--- config.mk ---
export PLATFORM = asap7
export DESIGN_NAME = mux_rr_arbiter
export DESIGN_NICKNAME = d
export VERILOG_FILES = /design/src/rtl/mux_arb_pkg.sv /design/src/rtl/mux_rr_pick.sv /design/src/rtl/mux_rr_arbiter.sv
export SDC_FILE = /design/constraint.sdc
export NUM_CORES = 1
export LEC_CHECK = 0
export BUFFER_PORTS_ARGS = -buffer_cell BUFx4_ASAP7_75t_R
export CELL_PAD_IN_SITES_DETAIL_PLACEMENT = 0
export CELL_PAD_IN_SITES_GLOBAL_PLACEMENT = 1
export CORE_AREA = 2 2 14.4 14.6
export CORNER = TC
export CTS_CLUSTER_SIZE = 40
export DETAILED_ROUTE_END_ITERATION = 10
export DIE_AREA = 0 0 16.4 16.6
export PLACE_DENSITY = 0.59
export SKIP_LAST_GASP = 1
export SLEW_MARGIN = 20
export SYNTH_ARGS = -nofsm -noshare
export SYNTH_HDL_FRONTEND = slang
export SYNTH_SLANG_ARGS = --single-unit
export TNS_END_PERCENT = 5
--- constraint.sdc ---
# times in ps, capacitances in fF
create_clock -name clk -period 443 [get_ports clk]
set_input_delay 0 -clock clk [delete_from_list [all_inputs] [get_ports clk]]
set_output_delay 0 -clock clk [all_outputs]
set_load 2 [all_outputs]
--- src/rtl/mux_arb_pkg.sv ---
// rtl/mux_arb_pkg.sv - shared sizes, state encoding and helpers for the mux round-robin arbiter
package mux_arb_pkg;

    localparam int N_SRC = 8;
    localparam int SEL_W = 3;
    localparam int CNT_W = 4;

    typedef enum logic {
        IDLE  = 1'b0,
        GRANT = 1'b1
    } arb_state_t;

    // One-hot grant vector for a source index
    function automatic logic [N_SRC-1:0] onehot(input logic [SEL_W-1:0] idx);
        logic [N_SRC-1:0] v;
        v = '0;
        v[idx] = 1'b1;
        return v;
    endfunction

endpackage

--- src/rtl/mux_rr_pick.sv ---
// rtl/mux_rr_pick.sv - rotating priority encoder: first set req bit at or above ptr, wrapping
module mux_rr_pick
    import mux_arb_pkg::*;
(
    input  logic [N_SRC-1:0] req,
    input  logic [SEL_W-1:0] ptr,
    output logic             any,
    output logic [SEL_W-1:0] idx
);

    logic [SEL_W-1:0] cand;

    // Scan from the farthest offset down so the nearest requester to ptr wins last
    always_comb begin
        any  = 1'b0;
        idx  = ptr;
        cand = ptr;
        for (int k = N_SRC - 1; k >= 0; k--) begin
            cand = ptr + SEL_W'(k);
            if (req[cand]) begin
                any = 1'b1;
                idx = cand;
            end
        end
    end

endmodule

--- src/rtl/mux_rr_arbiter.sv ---
// rtl/mux_rr_arbiter.sv - burst-limited round-robin arbiter driving a registered 8:1 data mux (optional MUX_ARB_LOCK_EN adds lock)
module mux_rr_arbiter
    import mux_arb_pkg::*;
#(
    parameter int MAX_BURST = 4
)(
    input  logic             clk,
    input  logic             rst,
`ifdef MUX_ARB_LOCK_EN
    input  logic             lock,
`endif
    input  logic [N_SRC-1:0] req,
    input  logic [N_SRC-1:0] in,
    output logic [N_SRC-1:0] gnt,
    output logic [SEL_W-1:0] s,
    output logic             out,
    output logic             out_vld
);

    localparam logic [CNT_W-1:0] BURST_MAX = CNT_W'(MAX_BURST);

    arb_state_t       state;
    logic [SEL_W-1:0] ptr;
    logic [CNT_W-1:0] count;

    logic [SEL_W-1:0] pick_ptr;
    logic             pick_any;
    logic [SEL_W-1:0] pick_idx;
    logic             others;
    logic             hold;
    logic             grant_end;

`ifdef MUX_ARB_LOCK_EN
    // Lock only matters while the current owner is still requesting
    assign hold = lock & req[s];
`else
    assign hold = 1'b0;
`endif

    // While granting, the next winner is searched from s+1 so a hand-off needs no idle cycle
    assign pick_ptr  = (state == GRANT) ? s + SEL_W'(1) : ptr;
    assign others    = |(req & ~gnt);
    assign grant_end = ~req[s] | ((count == BURST_MAX) & others & ~hold);

    mux_rr_pick u_pick (
        .req (req),
        .ptr (pick_ptr),
        .any (pick_any),
        .idx (pick_idx)
    );

    // Arbitration FSM with registered grant, select, burst count and mux output
    always_ff @(posedge clk or posedge rst) begin
        if (rst) begin
            state   <= IDLE;
            gnt     <= '0;
            s       <= '0;
            out     <= 1'b0;
            out_vld <= 1'b0;
            ptr     <= '0;
            count   <= '0;
        end else begin
            out     <= in[s];
            out_vld <= (state == GRANT);
            case (state)
                IDLE: begin
                    if (pick_any) begin
                        state <= GRANT;
                        gnt   <= onehot(pick_idx);
                        s     <= pick_idx;
                        count <= CNT_W'(1);
                    end
                end
                GRANT: begin
                    if (grant_end) begin
                        ptr <= s + SEL_W'(1);
                        if (pick_any) begin
                            gnt   <= onehot(pick_idx);
                            s     <= pick_idx;
                            count <= CNT_W'(1);
                        end else begin
                            state <= IDLE;
                            gnt   <= '0;
                        end
                    end else if (count != BURST_MAX) begin
                        count <= count + CNT_W'(1);
                    end
                end
                default: begin
                    state <= IDLE;
                    gnt   <= '0;
                end
            endcase
        end
    end

endmodule
---- After elaboration in Yosys (flattened, before gate mapping) ----
Cells that the tools add are included.
operators by class
  equality and inequality tests ........... 5
  bitwise logic cells ..................... 6
  reduce and logical (&&, ||, !) cells .... 4
  $add $sub $neg .......................... 9
  muxes and demuxes ....................... 53
  $lt $le $gt $ge ......................... 11
operators by type and width
  operator               number
  $lt A3 B4 Y1 const B   10
  $mux W3                11
  $bmux W1 S3            10
  $mux W8                3
  $mux W1                21
  $pmux W8 S2            1
  $add A3 B3 Y3 const B  4
  $mux W4                3
  $and A8 B8 Y8          1
  $not A8 Y8             1
  $pmux W4 S2            1
  $reduce_or A8 Y1       1
  $add A3 B1 Y3 const B  2
  $add A3 B2 Y3 const B  2
  $pmux W3 S2            1
  $add A4 B1 Y4 const B  1
  $eq A4 B3 Y1 const B   1
  $ne A4 B3 Y1 const B   1
  $reduce_and A2 Y1      2
  $demux W1 S3           1
  $ge A3 B1 Y1 const B   1
  $ne A3 B1 Y1 const B   1
  $ne A2 B1 Y1 const B   1
  $ne A2 B2 Y1 const B   1
  other kinds (5)        6
word-level totals
  register bits ........................... 21
  output and inout bits ................... 13
  input port bits ......................... 18
  logic and storage cells ................. 95

---- Longest topological paths before layout ----
Gate-level depths: netlist (run 1).
  depth in word-level cells ............... 20
  gate-level depth with buffers ........... 12
  depth with buffers taken out ............ 9

---- Modules after synthesis ----
From an unflattened synthesis (run 1), not the netlist that was laid out.
second synthesis, totals
  cells, all modules ...................... 288
  area total of the unflattened synthesis .. 34.088 um^2
by module, submodules not included
  module          sequential area each (um^2)  area an instance (um^2)  cells each  times used
  mux_rr_arbiter  7.961                        19.902                   147         1
  mux_rr_pick     0.000                        14.186                   141         1

---- Worst setup path before layout (run 1) ----
Ideal clock, no wire load.
  kind .................................... register -> register
  start point ............................. register s[0]
  end point ............................... register gnt[6]
  slack ................................... 16.9 ps
  data arrival time ....................... 404.4 ps
  required time ........................... 421.3 ps
  clock period less this slack ............ 426.1 ps
  buffers on the path ..................... 3
  stages on the path, launching flop included .. 13
  setup time .............................. 21.7 ps
  cells stage by stage .................... DFFASRHQNx1 -> BUFx6f -> XOR2x2 -> OA21x2 -> BUFx6f -> AND3x1 -> AOI211x1 -> NAND2x1 -> OR4x1 -> BUFx6f -> AND2x4 -> AND4x2 -> AO32x1
between the ends
  longest elaborated chain between the ends .. 20
  elaborated cells between the ends (all ways) .. 57
  classes of those cells .................. add/sub (8); order compare (2); eq/ne (2); mux (41); bitwise (2); reduce/logical (2)
RTL lines
  element                                                             line                  RTL
  from (decl)                                                         mux_rr_arbiter.sv:15  output logic [SEL_W-1:0] s,
  from (signal assigned)                                              mux_rr_arbiter.sv:70  s <= pick_idx;
  from (signal assigned)                                              mux_rr_arbiter.sv:79  s <= pick_idx;
  $add A3 B1 Y3                                                       mux_rr_arbiter.sv:41  assign pick_ptr = (state == GRANT) ? s + SEL_W'(1) : ptr;
  $mux W3                                                             mux_rr_arbiter.sv:41
  $add A3 B3 Y3                                                       mux_rr_pick.sv:19     cand = ptr + SEL_W'(k);
  $bmux W1 S3                                                         mux_rr_pick.sv:20     if (req[cand]) begin
  $mux W1 (implied by the code)                                       mux_rr_pick.sv:20
  $mux W3 (8 in series)                                               mux_rr_pick.sv:20
  $lt A3 B4 Y1 (implied by the code) or $ge A3 B1 Y1 (tied branches)  mux_arb_pkg.sv:17     v[idx] = 1'b1;
  $logic_and A1 B1 Y1 (implied by the code)                           mux_arb_pkg.sv:17
  $mux W1 (implied by the code)                                       mux_arb_pkg.sv:17
  $demux W1 S3                                                        mux_arb_pkg.sv:17
  $mux W8                                                             mux_rr_arbiter.sv:77  if (pick_any) begin
  $mux W8                                                             mux_rr_arbiter.sv:75  if (grant_end) begin
  $pmux W8 S2                                                         mux_rr_arbiter.sv:65  case (state)
  to (signal assigned)                                                mux_rr_arbiter.sv:69  gnt <= onehot(pick_idx);
  to (signal assigned)                                                mux_rr_arbiter.sv:78  gnt <= onehot(pick_idx);
  to (decl)                                                           mux_rr_arbiter.sv:14  output logic [N_SRC-1:0] gnt,
Several ways; a longest one is shown, not always the timed one. The select of a mux whose other input is x is not followed.
A chain may end at the register's enable or synchronous reset.

---- Worst setup path after layout (run 1) ----
  start point ............................. register s[0]
  end point ............................... register gnt[4]
Same word-level chain as after synthesis.

==> summary.txt, run 1 <==
Critical Path Start Type: register
Routed M2 length: 373 µm
DR DRC count: 0
First-pass GRT wire length: 1590 µm
#FFs+latches synth: 21
Root Buffer Master: BUFx4
Max-cap violations: 0
Cts bufs inserted: 3
Final setup margin: 7.25 ps
Critical path peak fanout: 7
Max-slew headroom: 40.9%
Most common cell in the synthesized netlist: INVx1
Synth area leader: DFFASRHQNx1
CP required: 483 ps
1st-pass router iterations: 4
Reg2Reg Setup Slack: 7 ps
CP arrival: 475 ps
Clock-pin slew on the worst setup and hold paths: 24 ps
DRC marker count from the first detailed-route iteration: 71
M3 routed WL: 571 µm
Num rows: 46
Complex-gate fraction of the synthesized area: 40.5%
Hold EP: out
Hold Crit Depth: 4
Pins Over Slew Limit: 0
WL final: 1070 µm
XOR/XNOR share of the synthesized area: 1.36%
CTS tree: built
CP endpoint kind: register
Clk_skew: 3.30 ps
Final period util: 98.4%
Largest family of logic cells by synthesized area: compound AO/OA/AOI/OAI gates
Most frequent cells after synthesis: INVx1 (25), AO21x1 (23), DFFASRHQNx1 (21)
Main synth FF type: DFFASRHQNx1
Post-Syn Area per Cell: 0.125 µm²
DP HPWL: 853 µm
R2r startpoint: s[0]
ANT cells: 0
Final hold viol count: 0
Via count: 3427
Port Buffers: 30
Gr usage total: 4.51%
Max Root-Sink Buffers: 2
# clock sinks: 21
Vias in the first global route: 2988
Die outline width: 16.4 µm
Hold wc startpoint: in[7]
Syn-to-layout area delta: 27.3%
Crit path time final: 436 ps
Unrepaired setup endpoints after global routing: yes
Clk Latency, worst-skew pair: 54 ps
Seq/Total Area, Yosys: 21.3%
Hold Path Class: primary input to register
Post-synth cell types: 45
Routed WL per cell: 2.22 µm
Critical path class: register to register
WL M4: 98 µm
Pre-CTS WS: -1.01 ps
H-tree depth: 1
Synth top area share: 21.3%
GPL Wtd Cong: 0.597
IO Count: 31
Simple-gate share of the synthesized area: 28.8%
Ranking of synthesized cells by area: DFFASRHQNx1 (21%), AO21x1 (5.4%), OA21x2 (5.2%), OA211x2 (4.7%), AND2x2 (4.2%)
Reg2reg end: gnt[4]
Tightest Pin Transition: 189 ps
Die Y: 16.6 µm
Routed vias/inst: 7.12
Cell Area, Synth: 37.4 µm²
Largest net degree at the start of global routing: 22
Max Fclk: 2.29 GHz
Core area: 153 µm²
Ys async rst share: 100%
Final number of setup-violating endpoints: 0
Post-Syn Instances: 299
GRT overflow: 0
Adder-cell area share of the yosys netlist: 0%
Status: completed
Post-route ant nets: 0
Worst-case reg-to-reg path depth: 13
Share of layout cells above drive strength 1: 44.7%
Initial Utilization: 24.5%
Synth Warn #: 1
DIE AREA: 272 µm²
Fin nets: 408
==> layer usage <==
layer	GRT usage, %	part of all wire, %
M7	0	0
M6	0	0
M5	0.953	2.2
M4	1.15	9.2
M3	9.97	53
M2	9.44	35
==> through the flow <==
step / area (µm²) / utilization [%] / std cells / setup TNS (ps) / hold WS, ps
after global routing: 47.7 / 31.2 / 481 / -3.31 / 7.39
after CTS: 45.9 / 30.0 / 464 / -1.80 / 7.45
after detailed placement: 45.3 / 29.6 / 458 / -1.01 / 57.8
after global placement: 45.3 / 29.6 / 458 / -5.32 / 56.9
after floorplan: 38.3 / - / 319 / 0 / 20.6
final: 47.7 / 31.2 / 481 / 0 / 9.00
==> worst max-delay path: stages, from the launching register on <==
cell and delay, ps:
DFFASRHQNx1 72, BUFx6f 28, XNOR2x1 23, AO21x2 32
BUFx6f 22, BUFx4f 22, OA21x2 18, OA22x2 32
BUFx6f 22, OR3x1 26, OA211x2 32, OA221x2 45
NOR2x1 18, AO22x1 25
==> logic make-up (layout without fill, tap and decap cells) <==
logic type / count (synthesis) / count (layout)
AO/OA/AOI/OAI: 122 / 122
AND/OR/NAND/NOR: 111 / 111
buffers and inverters: 41 / 111
flip-flops: 21 / 21
XOR/XNOR: 3 / 3
other: 1 / 21
==> what timing repair did <==
item	in CTS	in global routing
endpoints found under the setup margin	9	11
cloned	0	1
hold buffers	1	0
hold endpoints to repair	14	0
pin swaps	0	16
resized for setup	1	9
setup buffers	1	16
==> how the worst max path moves through the flow <==
stage          startpoint      to  slack (ps)
2_1_floorplan        s[0]  gnt[6]          17
3_3_place_gp         s[1]    s[2]          -4
3_5_place_dp         s[1]    s[2]          -1
4_1_cts              s[0]  gnt[3]          -1
5_1_grt              s[0]  gnt[4]        -0.8
6_report             s[0]  gnt[4]           7
==> registers in the layout, summed over array words and instances (netlist names) <==
signal	cells
count	4
gnt	8
out	1
out_vld	1
ptr	3
s	3
state	1
==> final cells by class <==
| class | instances | area (µm²) |
|---|---|---|
| clock buffer | 4 | 0.379 |
| tie | 21 | 0.919 |
| inverter | 26 | 1.17 |
| sequential | 21 | 7.96 |
| multi-input combinational | 236 | 26.5 |
| fill | 728 | 105 |
| timing repair buffer | 81 | 8.05 |
| tap | 92 | 2.68 |
==> cells in the final DEF (no fill, tap or decap), drive strengths merged <==
| master | synthesis | layout |
|---|---|---|
| BUF | 15 | 85 |
| INV | 26 | 26 |
| AO21 | 23 | 23 |
| DFFASRHQN | 21 | 21 |
| TIEHI | 1 | 21 |
| AND2 | 21 | 21 |
| OA21 | 19 | 19 |
| NAND2 | 18 | 18 |
| OR3 | 17 | 17 |
| AND3 | 17 | 17 |
| OA211 | 15 | 15 |
| OR2 | 11 | 11 |
| OAI21 | 11 | 11 |
| AO32 | 10 | 10 |
| AOI21 | 8 | 8 |
| NOR2 | 8 | 8 |
| AO22 | 7 | 7 |
| AND4 | 7 | 7 |
| AO221 | 6 | 6 |
| AOI211 | 6 | 6 |
| OR4 | 5 | 5 |
| AOI22 | 4 | 4 |
| AO211 | 3 | 3 |
| OAI22 | 3 | 3 |
| NAND3 | 3 | 3 |
| XNOR2 | 2 | 2 |
| OA31 | 2 | 2 |
| NOR3 | 2 | 2 |
| OA221 | 2 | 2 |
| OR5 | 2 | 2 |
| XOR2 | 1 | 1 |
| OA22 | 1 | 1 |
| AOI221 | 1 | 1 |
| AO31 | 1 | 1 |
Power of run 1 is not shown: default switching activity piles up to over one toggle a cycle in this logic, so the estimate is an artifact.
==> inputs of run 2 (changes only) <==
==> constraint.sdc (replaced) <==
# times in ps, capacitances in fF
create_clock -name clk -period 443 [get_ports clk]
set_input_delay 66.45 -clock clk [delete_from_list [all_inputs] [get_ports clk]]
set_output_delay 66.45 -clock clk [all_outputs]
set_load 2 [all_outputs]
==> run 2 against run 1 <==
Via count rose by 0.20%. Global-route usage increased by 0.14 points. Die area unchanged. Wire length is 1.4% higher. Worst hold slack better by 51 ps. Sequential share of layout area fell by 0.11 points. Critical path type unchanged. Critical endpoint is now gnt[6].
==> summary.txt, run 2 (synthesized netlist as in run 1, its figures left out) <==
CP required: 480 ps (-3 ps)
Pre-CTS WS: 0.413 ps (+1.43 ps)
Initial Utilization: 24.5% (unchanged)
Port Buffers: 30 (unchanged)
Routed vias/inst: 7.14 (+0.20%)
Critical path peak fanout: 5 (-2)
CTS tree: built
Root Buffer Master: BUFx4
Gr usage total: 4.64% (+0.14 points)
Cells after DPL: 459 (+0.22%)
Hold_buf cts: 0 (-1)
Most common cell after layout, fill and taps aside: BUFx3
DR DRC count: 0 (unchanged)
Via count: 3434 (+0.20%)
Status: completed
Critical path class: register to register
Largest registers: gnt: 8 flops, count: 4 flops
Reg2Reg Setup Slack: 8 ps (about the same)
GPL Wtd Cong: 0.595 (-0.37%)
Vias in the first global route: 3091 (+3.4%)
Reg2reg end: gnt[6]
Setup TNS: 0 ps (unchanged)
WL final: 1080 µm (+1.4%)
Pins Over Slew Limit: 0 (unchanged)
Die outline width: 16.4 µm (unchanged)
Syn-to-layout area delta: 28.2%
IO Count: 31 (unchanged)
# clock sinks: 21 (unchanged)
Finished Cell Area: 48.0 µm² (+0.67%)
Hold Path Class: primary input to asynchronous set/reset pin
Max-slew headroom: 41.9% (+0.95 points)
Core area: 153 µm² (unchanged)
GRT overflow: 0 (unchanged)
Max Fclk: 2.30 GHz (+0.22%)
Critical Path Start Type: register
Routed WL per cell: 2.25 µm (+1.4%)
Cts bufs inserted: 3 (unchanged)
1st-pass router iterations: 4 (unchanged)
CP arrival: 472 ps (-4 ps)
Largest net degree at the start of global routing: 22 (unchanged)
Die Y: 16.6 µm (unchanged)
DP HPWL: 870 µm (+2.0%)
Largest register FFs: 8 (unchanged)
Share of layout cells above drive strength 1: 44.7% (unchanged)
Final setup margin: 8.20 ps (+0.954 ps)
Num rows: 46 (unchanged)
R2r startpoint: s[1]
Unrepaired setup endpoints after global routing: yes
Finished Layout Cells: 481 (unchanged)
Crit path capture: gnt[6]
DIE AREA: 272 µm² (unchanged)
Fin nets: 408 (unchanged)
CP startpoint: s[1]
H-tree depth: 1 (unchanged)
Clk_skew: 3.71 ps (+0.406 ps)
First-pass GRT wire length: 1630 µm (+2.8%)
ANT cells: 0 (unchanged)
Final hold viol count: 0 (unchanged)
Biggest register: gnt
Crit path time final: 435 ps (-0.954 ps)
Clock-pin slew on the worst setup and hold paths: 26 ps (+2 ps)
Commonest cells after routing, fill and taps aside: BUFx3 (40), BUFx4 (33), INVx1 (25), DFFASRHQNx1 (21), TIEHIx1 (21)
Post-route ant nets: 0 (unchanged)
Placed cell area: 45.4 µm² (+0.19%)
Max Root-Sink Buffers: 2 (unchanged)
Clk Latency, worst-skew pair: 55 ps (about the same)
Tightest Pin Transition: 186 ps (-3.03 ps)
Max-cap violations: 0 (unchanged)
Final period util: 98.1% (-0.22 points)
Worst-case reg-to-reg path depth: 11 (-2)
Final number of setup-violating endpoints: 0 (unchanged)
DRC marker count from the first detailed-route iteration: 125 (+76%)
CP endpoint kind: register
FILL cells: 739 (+1.5%)
[run 2: worst min path at each step]
stage,cells after the start,endpoint,slack [ps],startpoint
floorplan,1,count[3],57,count[3]
global placement,1,count[3],61,count[3]
detailed placement,1,count[3],62,count[3]
CTS,1,count[3],61,count[3]
global route,1,count[3],63,count[3]
finish,2,out,60,rst
[run 2: through the flow]
| step | util [%] | hold slack, ps |
|---|---|---|
| final | 31.4 | 59.7 |
| after detailed placement | 29.7 | 61.9 |
| after global placement | 29.7 | 61.5 |
| after floorplan | - | 57.4 |
| after global routing | 31.4 | 62.8 |
| after CTS | 30.1 | 61.0 |
[run 2: final cells by class]
class / instances / area (µm²) / area share [%]
tie cells: 21 / 0.919 / 1.91
multi-input cells: 237 / 26.6 / 55.5
clock buffers: 4 / 0.510 / 1.06
flip-flops and latches: 21 / 7.96 / 16.6
well taps: 92 / 2.68 / 5.59
repair buffers: 80 / 8.14 / 17.0
inverters: 26 / 1.17 / 2.43
[run 2: routing by layer]
layer | part of all wire, % | up-vias | GRT usage, % | wire, µm
M2 | 36 | 1926 | 9.91 | 387
M4 | 8.6 | 28 | 1.22 | 93
M3 | 54 | 199 | 10.2 | 582
M6 | 0 | 0 | 0 | 0
M1 | - | 1281 | - | -
M5 | 1.8 | 0 | 0.865 | 19
M7 | 0 | - | 0 | 0
[run 2: repair_timing]
item / CTS / global route
endpoints found under the setup margin: 11 / 11
pin swaps: 0 / 10
gates resized for setup: 0 / 8
setup buffers: 2 / 15
gates cloned: 0 / 1
[run 2: critical path: stages (launching register included)]
cell and delay (ps):
DFFASRHQNx1 68, BUFx3 29, OR3x2 43, NAND3x2 21
BUFx3 27, AO21x1 27, AOI22x1 22, OR4x1 43
OA221x2 42, NAND3x1 21, AND4x2 45, AO32x1 27
Power of run 2 is left out for the same reason.
==> inputs of run 3 (changes only) <==
--- a/config.mk
+++ b/config.mk
@@ -8,15 +8,17 @@
 export BUFFER_PORTS_ARGS = -buffer_cell BUFx4_ASAP7_75t_R
 export CELL_PAD_IN_SITES_DETAIL_PLACEMENT = 0
 export CELL_PAD_IN_SITES_GLOBAL_PLACEMENT = 1
-export CORE_AREA = 2 2 14.4 14.6
+export CORE_AREA = 2 2 13.8 14
 export CORNER = TC
 export CTS_CLUSTER_SIZE = 40
 export DETAILED_ROUTE_END_ITERATION = 10
-export DIE_AREA = 0 0 16.4 16.6
+export DIE_AREA = 0 0 15.8 16
 export PLACE_DENSITY = 0.59
 export SKIP_LAST_GASP = 1
 export SLEW_MARGIN = 20
 export SYNTH_ARGS = -nofsm -noshare
 export SYNTH_HDL_FRONTEND = slang
+export SYNTH_HIERARCHICAL = 1
+export SYNTH_MINIMUM_KEEP_SIZE = 0
 export SYNTH_SLANG_ARGS = --single-unit
 export TNS_END_PERCENT = 5
==> run 3 against run 2 <==
Critical path type unchanged. The run now ends with setup timing unresolved. First-iteration DRC count shrank 52%. Synthesized cell count shrank 3.7%. Critical path depth grew 3. Flip-flop and latch count is the same.
==> summary.txt, run 3 <==
Core area: 136 µm² (-11%)
Final period util: 109% (+11 points)
Crit path time final: 483 ps (+47.9 ps)
DP HPWL: 744 µm (-15%)
Cts bufs inserted: 3 (unchanged)
Ranking of synthesized cells by area: DFFASRHQNx1 (23%), NAND2x1 (6.7%), OA21x2 (6.3%), OA211x2 (6.2%), OAI21x1 (5.8%)
Most frequent cells after synthesis: INVx1 (34), NAND2x1 (26), AO21x1 (22)
Max-cap violations: 0 (unchanged)
Routed vias/inst: 6.46 (-9.5%)
CP arrival: 518 ps (+46 ps)
Vias in the first global route: 2855 (-7.6%)
CP endpoint kind: register
H-tree depth: 1 (unchanged)
Gr usage total: 4.31% (-0.33 points)
Ys async rst share: 100% (unchanged)
Die outline width: 15.8 µm (-3.7%)
Clk_skew: 2.90 ps (-0.809 ps)
Largest registers: gnt: 8 flops, count: 4 flops
DR DRC count: 0 (unchanged)
IO Count: 31 (unchanged)
Post-synth cell types: 42 (-6.7%)
Most common cell after layout, fill and taps aside: BUFx3
CP required: 478 ps (-2 ps)
Max-slew headroom: 43.6% (+1.7 points)
Final setup margin: -39.7 ps (-47.9 ps)
Post-Syn Area per Cell: 0.118 µm² (-5.4%)
Final hold viol count: 0 (unchanged)
Post-route ant nets: 0 (unchanged)
Cell Area, Synth: 34.1 µm² (-8.9%)
Pins Over Slew Limit: 0 (unchanged)
Largest register FFs: 8 (unchanged)
Die Y: 16 µm (-3.6%)
Clk Latency, worst-skew pair: 53 ps (about the same)
WL final: 901 µm (-17%)
Max Root-Sink Buffers: 2 (unchanged)
Hold_buf cts: 0 (unchanged)
1st-pass router iterations: 3 (-1)
Synth top area share: 23.4% (+2.1 points)
WL M4: 54 µm (-42%)
Placed cell area: 43.7 µm² (-3.9%)
Main synth FF type: DFFASRHQNx1
First-pass GRT wire length: 1430 µm (-13%)
Syn-to-layout area delta: 31.8%
Violated checks: setup timing
M3 routed WL: 477 µm (-18%)
Share of layout cells above drive strength 1: 49.7% (+5.0 points)
#FFs+latches synth: 21 (unchanged)
Biggest register: gnt
DIE AREA: 253 µm² (-7.1%)
Routed WL per cell: 1.93 µm (-14%)
Routed M2 length: 335 µm (-13%)
Uppermost layer routed: M5
Post-Syn Instances: 288 (-3.7%)
Critical path class: register to register
Critical path peak fanout: 7 (+2)
Largest net degree at the start of global routing: 22 (unchanged)
Finished Cell Area: 44.9 µm² (-6.4%)
Commonest cells after routing, fill and taps aside: BUFx3 (49), BUFx4 (33), INVx1 (29), NAND2x1 (26)
Final number of setup-violating endpoints: 16 (+16)
Max Fclk: 2.07 GHz (-9.9%)
Fin nets: 401 (-1.7%)
Synth area leader: DFFASRHQNx1
FILL cells: 693 (-6.2%)
# clock sinks: 21 (unchanged)
DRC marker count from the first detailed-route iteration: 60 (-52%)
GRT overflow: 0 (unchanged)
Via count: 3025 (-12%)
Initial Utilization: 25.1% (+0.58 points)
Most common cell in the synthesized netlist: INVx1
Port Buffers: 30 (unchanged)
CTS tree: built
Clock-pin slew on the worst setup and hold paths: 24 ps (-2 ps)
Unrepaired setup endpoints after global routing: yes
Tightest Pin Transition: 180 ps (-5.57 ps)
GPL Wtd Cong: 0.572 (-3.8%)
Root Buffer Master: BUFx4
Synth Warn #: 33 (+32)
ANT cells: 0 (unchanged)
Num rows: 43 (-6.5%)
Hold Path Class: register to register
Status: complete, but fails checks
Critical Path Start Type: register
Seq/Total Area, Yosys: 23.4% (+2.1 points)
-- run 3: routing by layer --
layer	up-vias	GRT usage, %
M4	32	0.940
M5	0	1.28
M3	130	9.52
M1	1193	-
M7	-	0
M2	1670	8.93
M6	0	0
-- run 3: cells by family (layout without fill, tap and decap cells) --
logic type	count (synthesis)	in the layout	synth area share (%)
AOI/OAI and AO/OA	107	107	36.4
xor gates and xnor gates	8	8	3.76
buffers and inverters	55	129	9.37
DFF	21	21	23.4
other	1	21	0.128
and+or+nand+nor	96	96	27.0
-- run 3: worst paths after layout --
check / slack [ps] / from / end / cells after the start
worst max-delay path: -40 / s[1] / gnt[4] / 14
worst min-delay path: 59 / gnt[3] / gnt[3] / 1
worst max register to register: -40 / s[1] / gnt[4] / 14
worst min register to register: 59 / gnt[3] / gnt[3] / 1
max in group asynchronous: 349 / rst / gnt[3] / 2
min in group asynchronous: 60 / rst / count[1] / 2
-- run 3: timing repair --
action,in CTS,in global routing
setup endpoints to repair,15,16
setup buffers,5,2
pin swaps,9,8
gates cloned,1,0
gates resized for setup,5,1
-- run 3: layout make-up --
type	count	area, µm²	area share, %
Multi-Input combinational cell	211	23.0	51.1
Tap cell	86	2.51	5.58
Timing Repair Buffer	84	8.08	18.0
Tie cell	21	0.919	2.04
Inverter	40	1.92	4.28
Timing Repair inverter	1	0.0583	0.130
Sequential cell	21	7.96	17.7
Clock buffer	4	0.510	1.14
-- run 3: stage by stage --
stage	instances	utilization, %	hold WS [ps]	setup TNS (ps)	worst slack, ps
detailed placement	456	32.1	59.6	-421	-45.1
CTS	466	32.9	58.8	-422	-40.7
floorplan	308	-	56.6	-424	-51.6
global route	468	33.0	59.5	-645	-51.9
global placement	456	32.1	59.1	-414	-42.2
finish	468	33.0	58.7	-438	-39.7
-- run 3: critical path: stages, from the launching register on --
cell	delay, ps
DFFASRHQNx1	74
BUFx3	29
NOR2x2	9
XNOR2x2	35
AO21x2	31
BUFx6f	24
BUFx6f	19
OA211x2	38
AOI211x1	17
AO21x1	27
OR4x1	24
OAI21x1	11
OR4x1	55
OR5x2	60
OAI21x1	10
Power of run 3 is left out for the same reason.
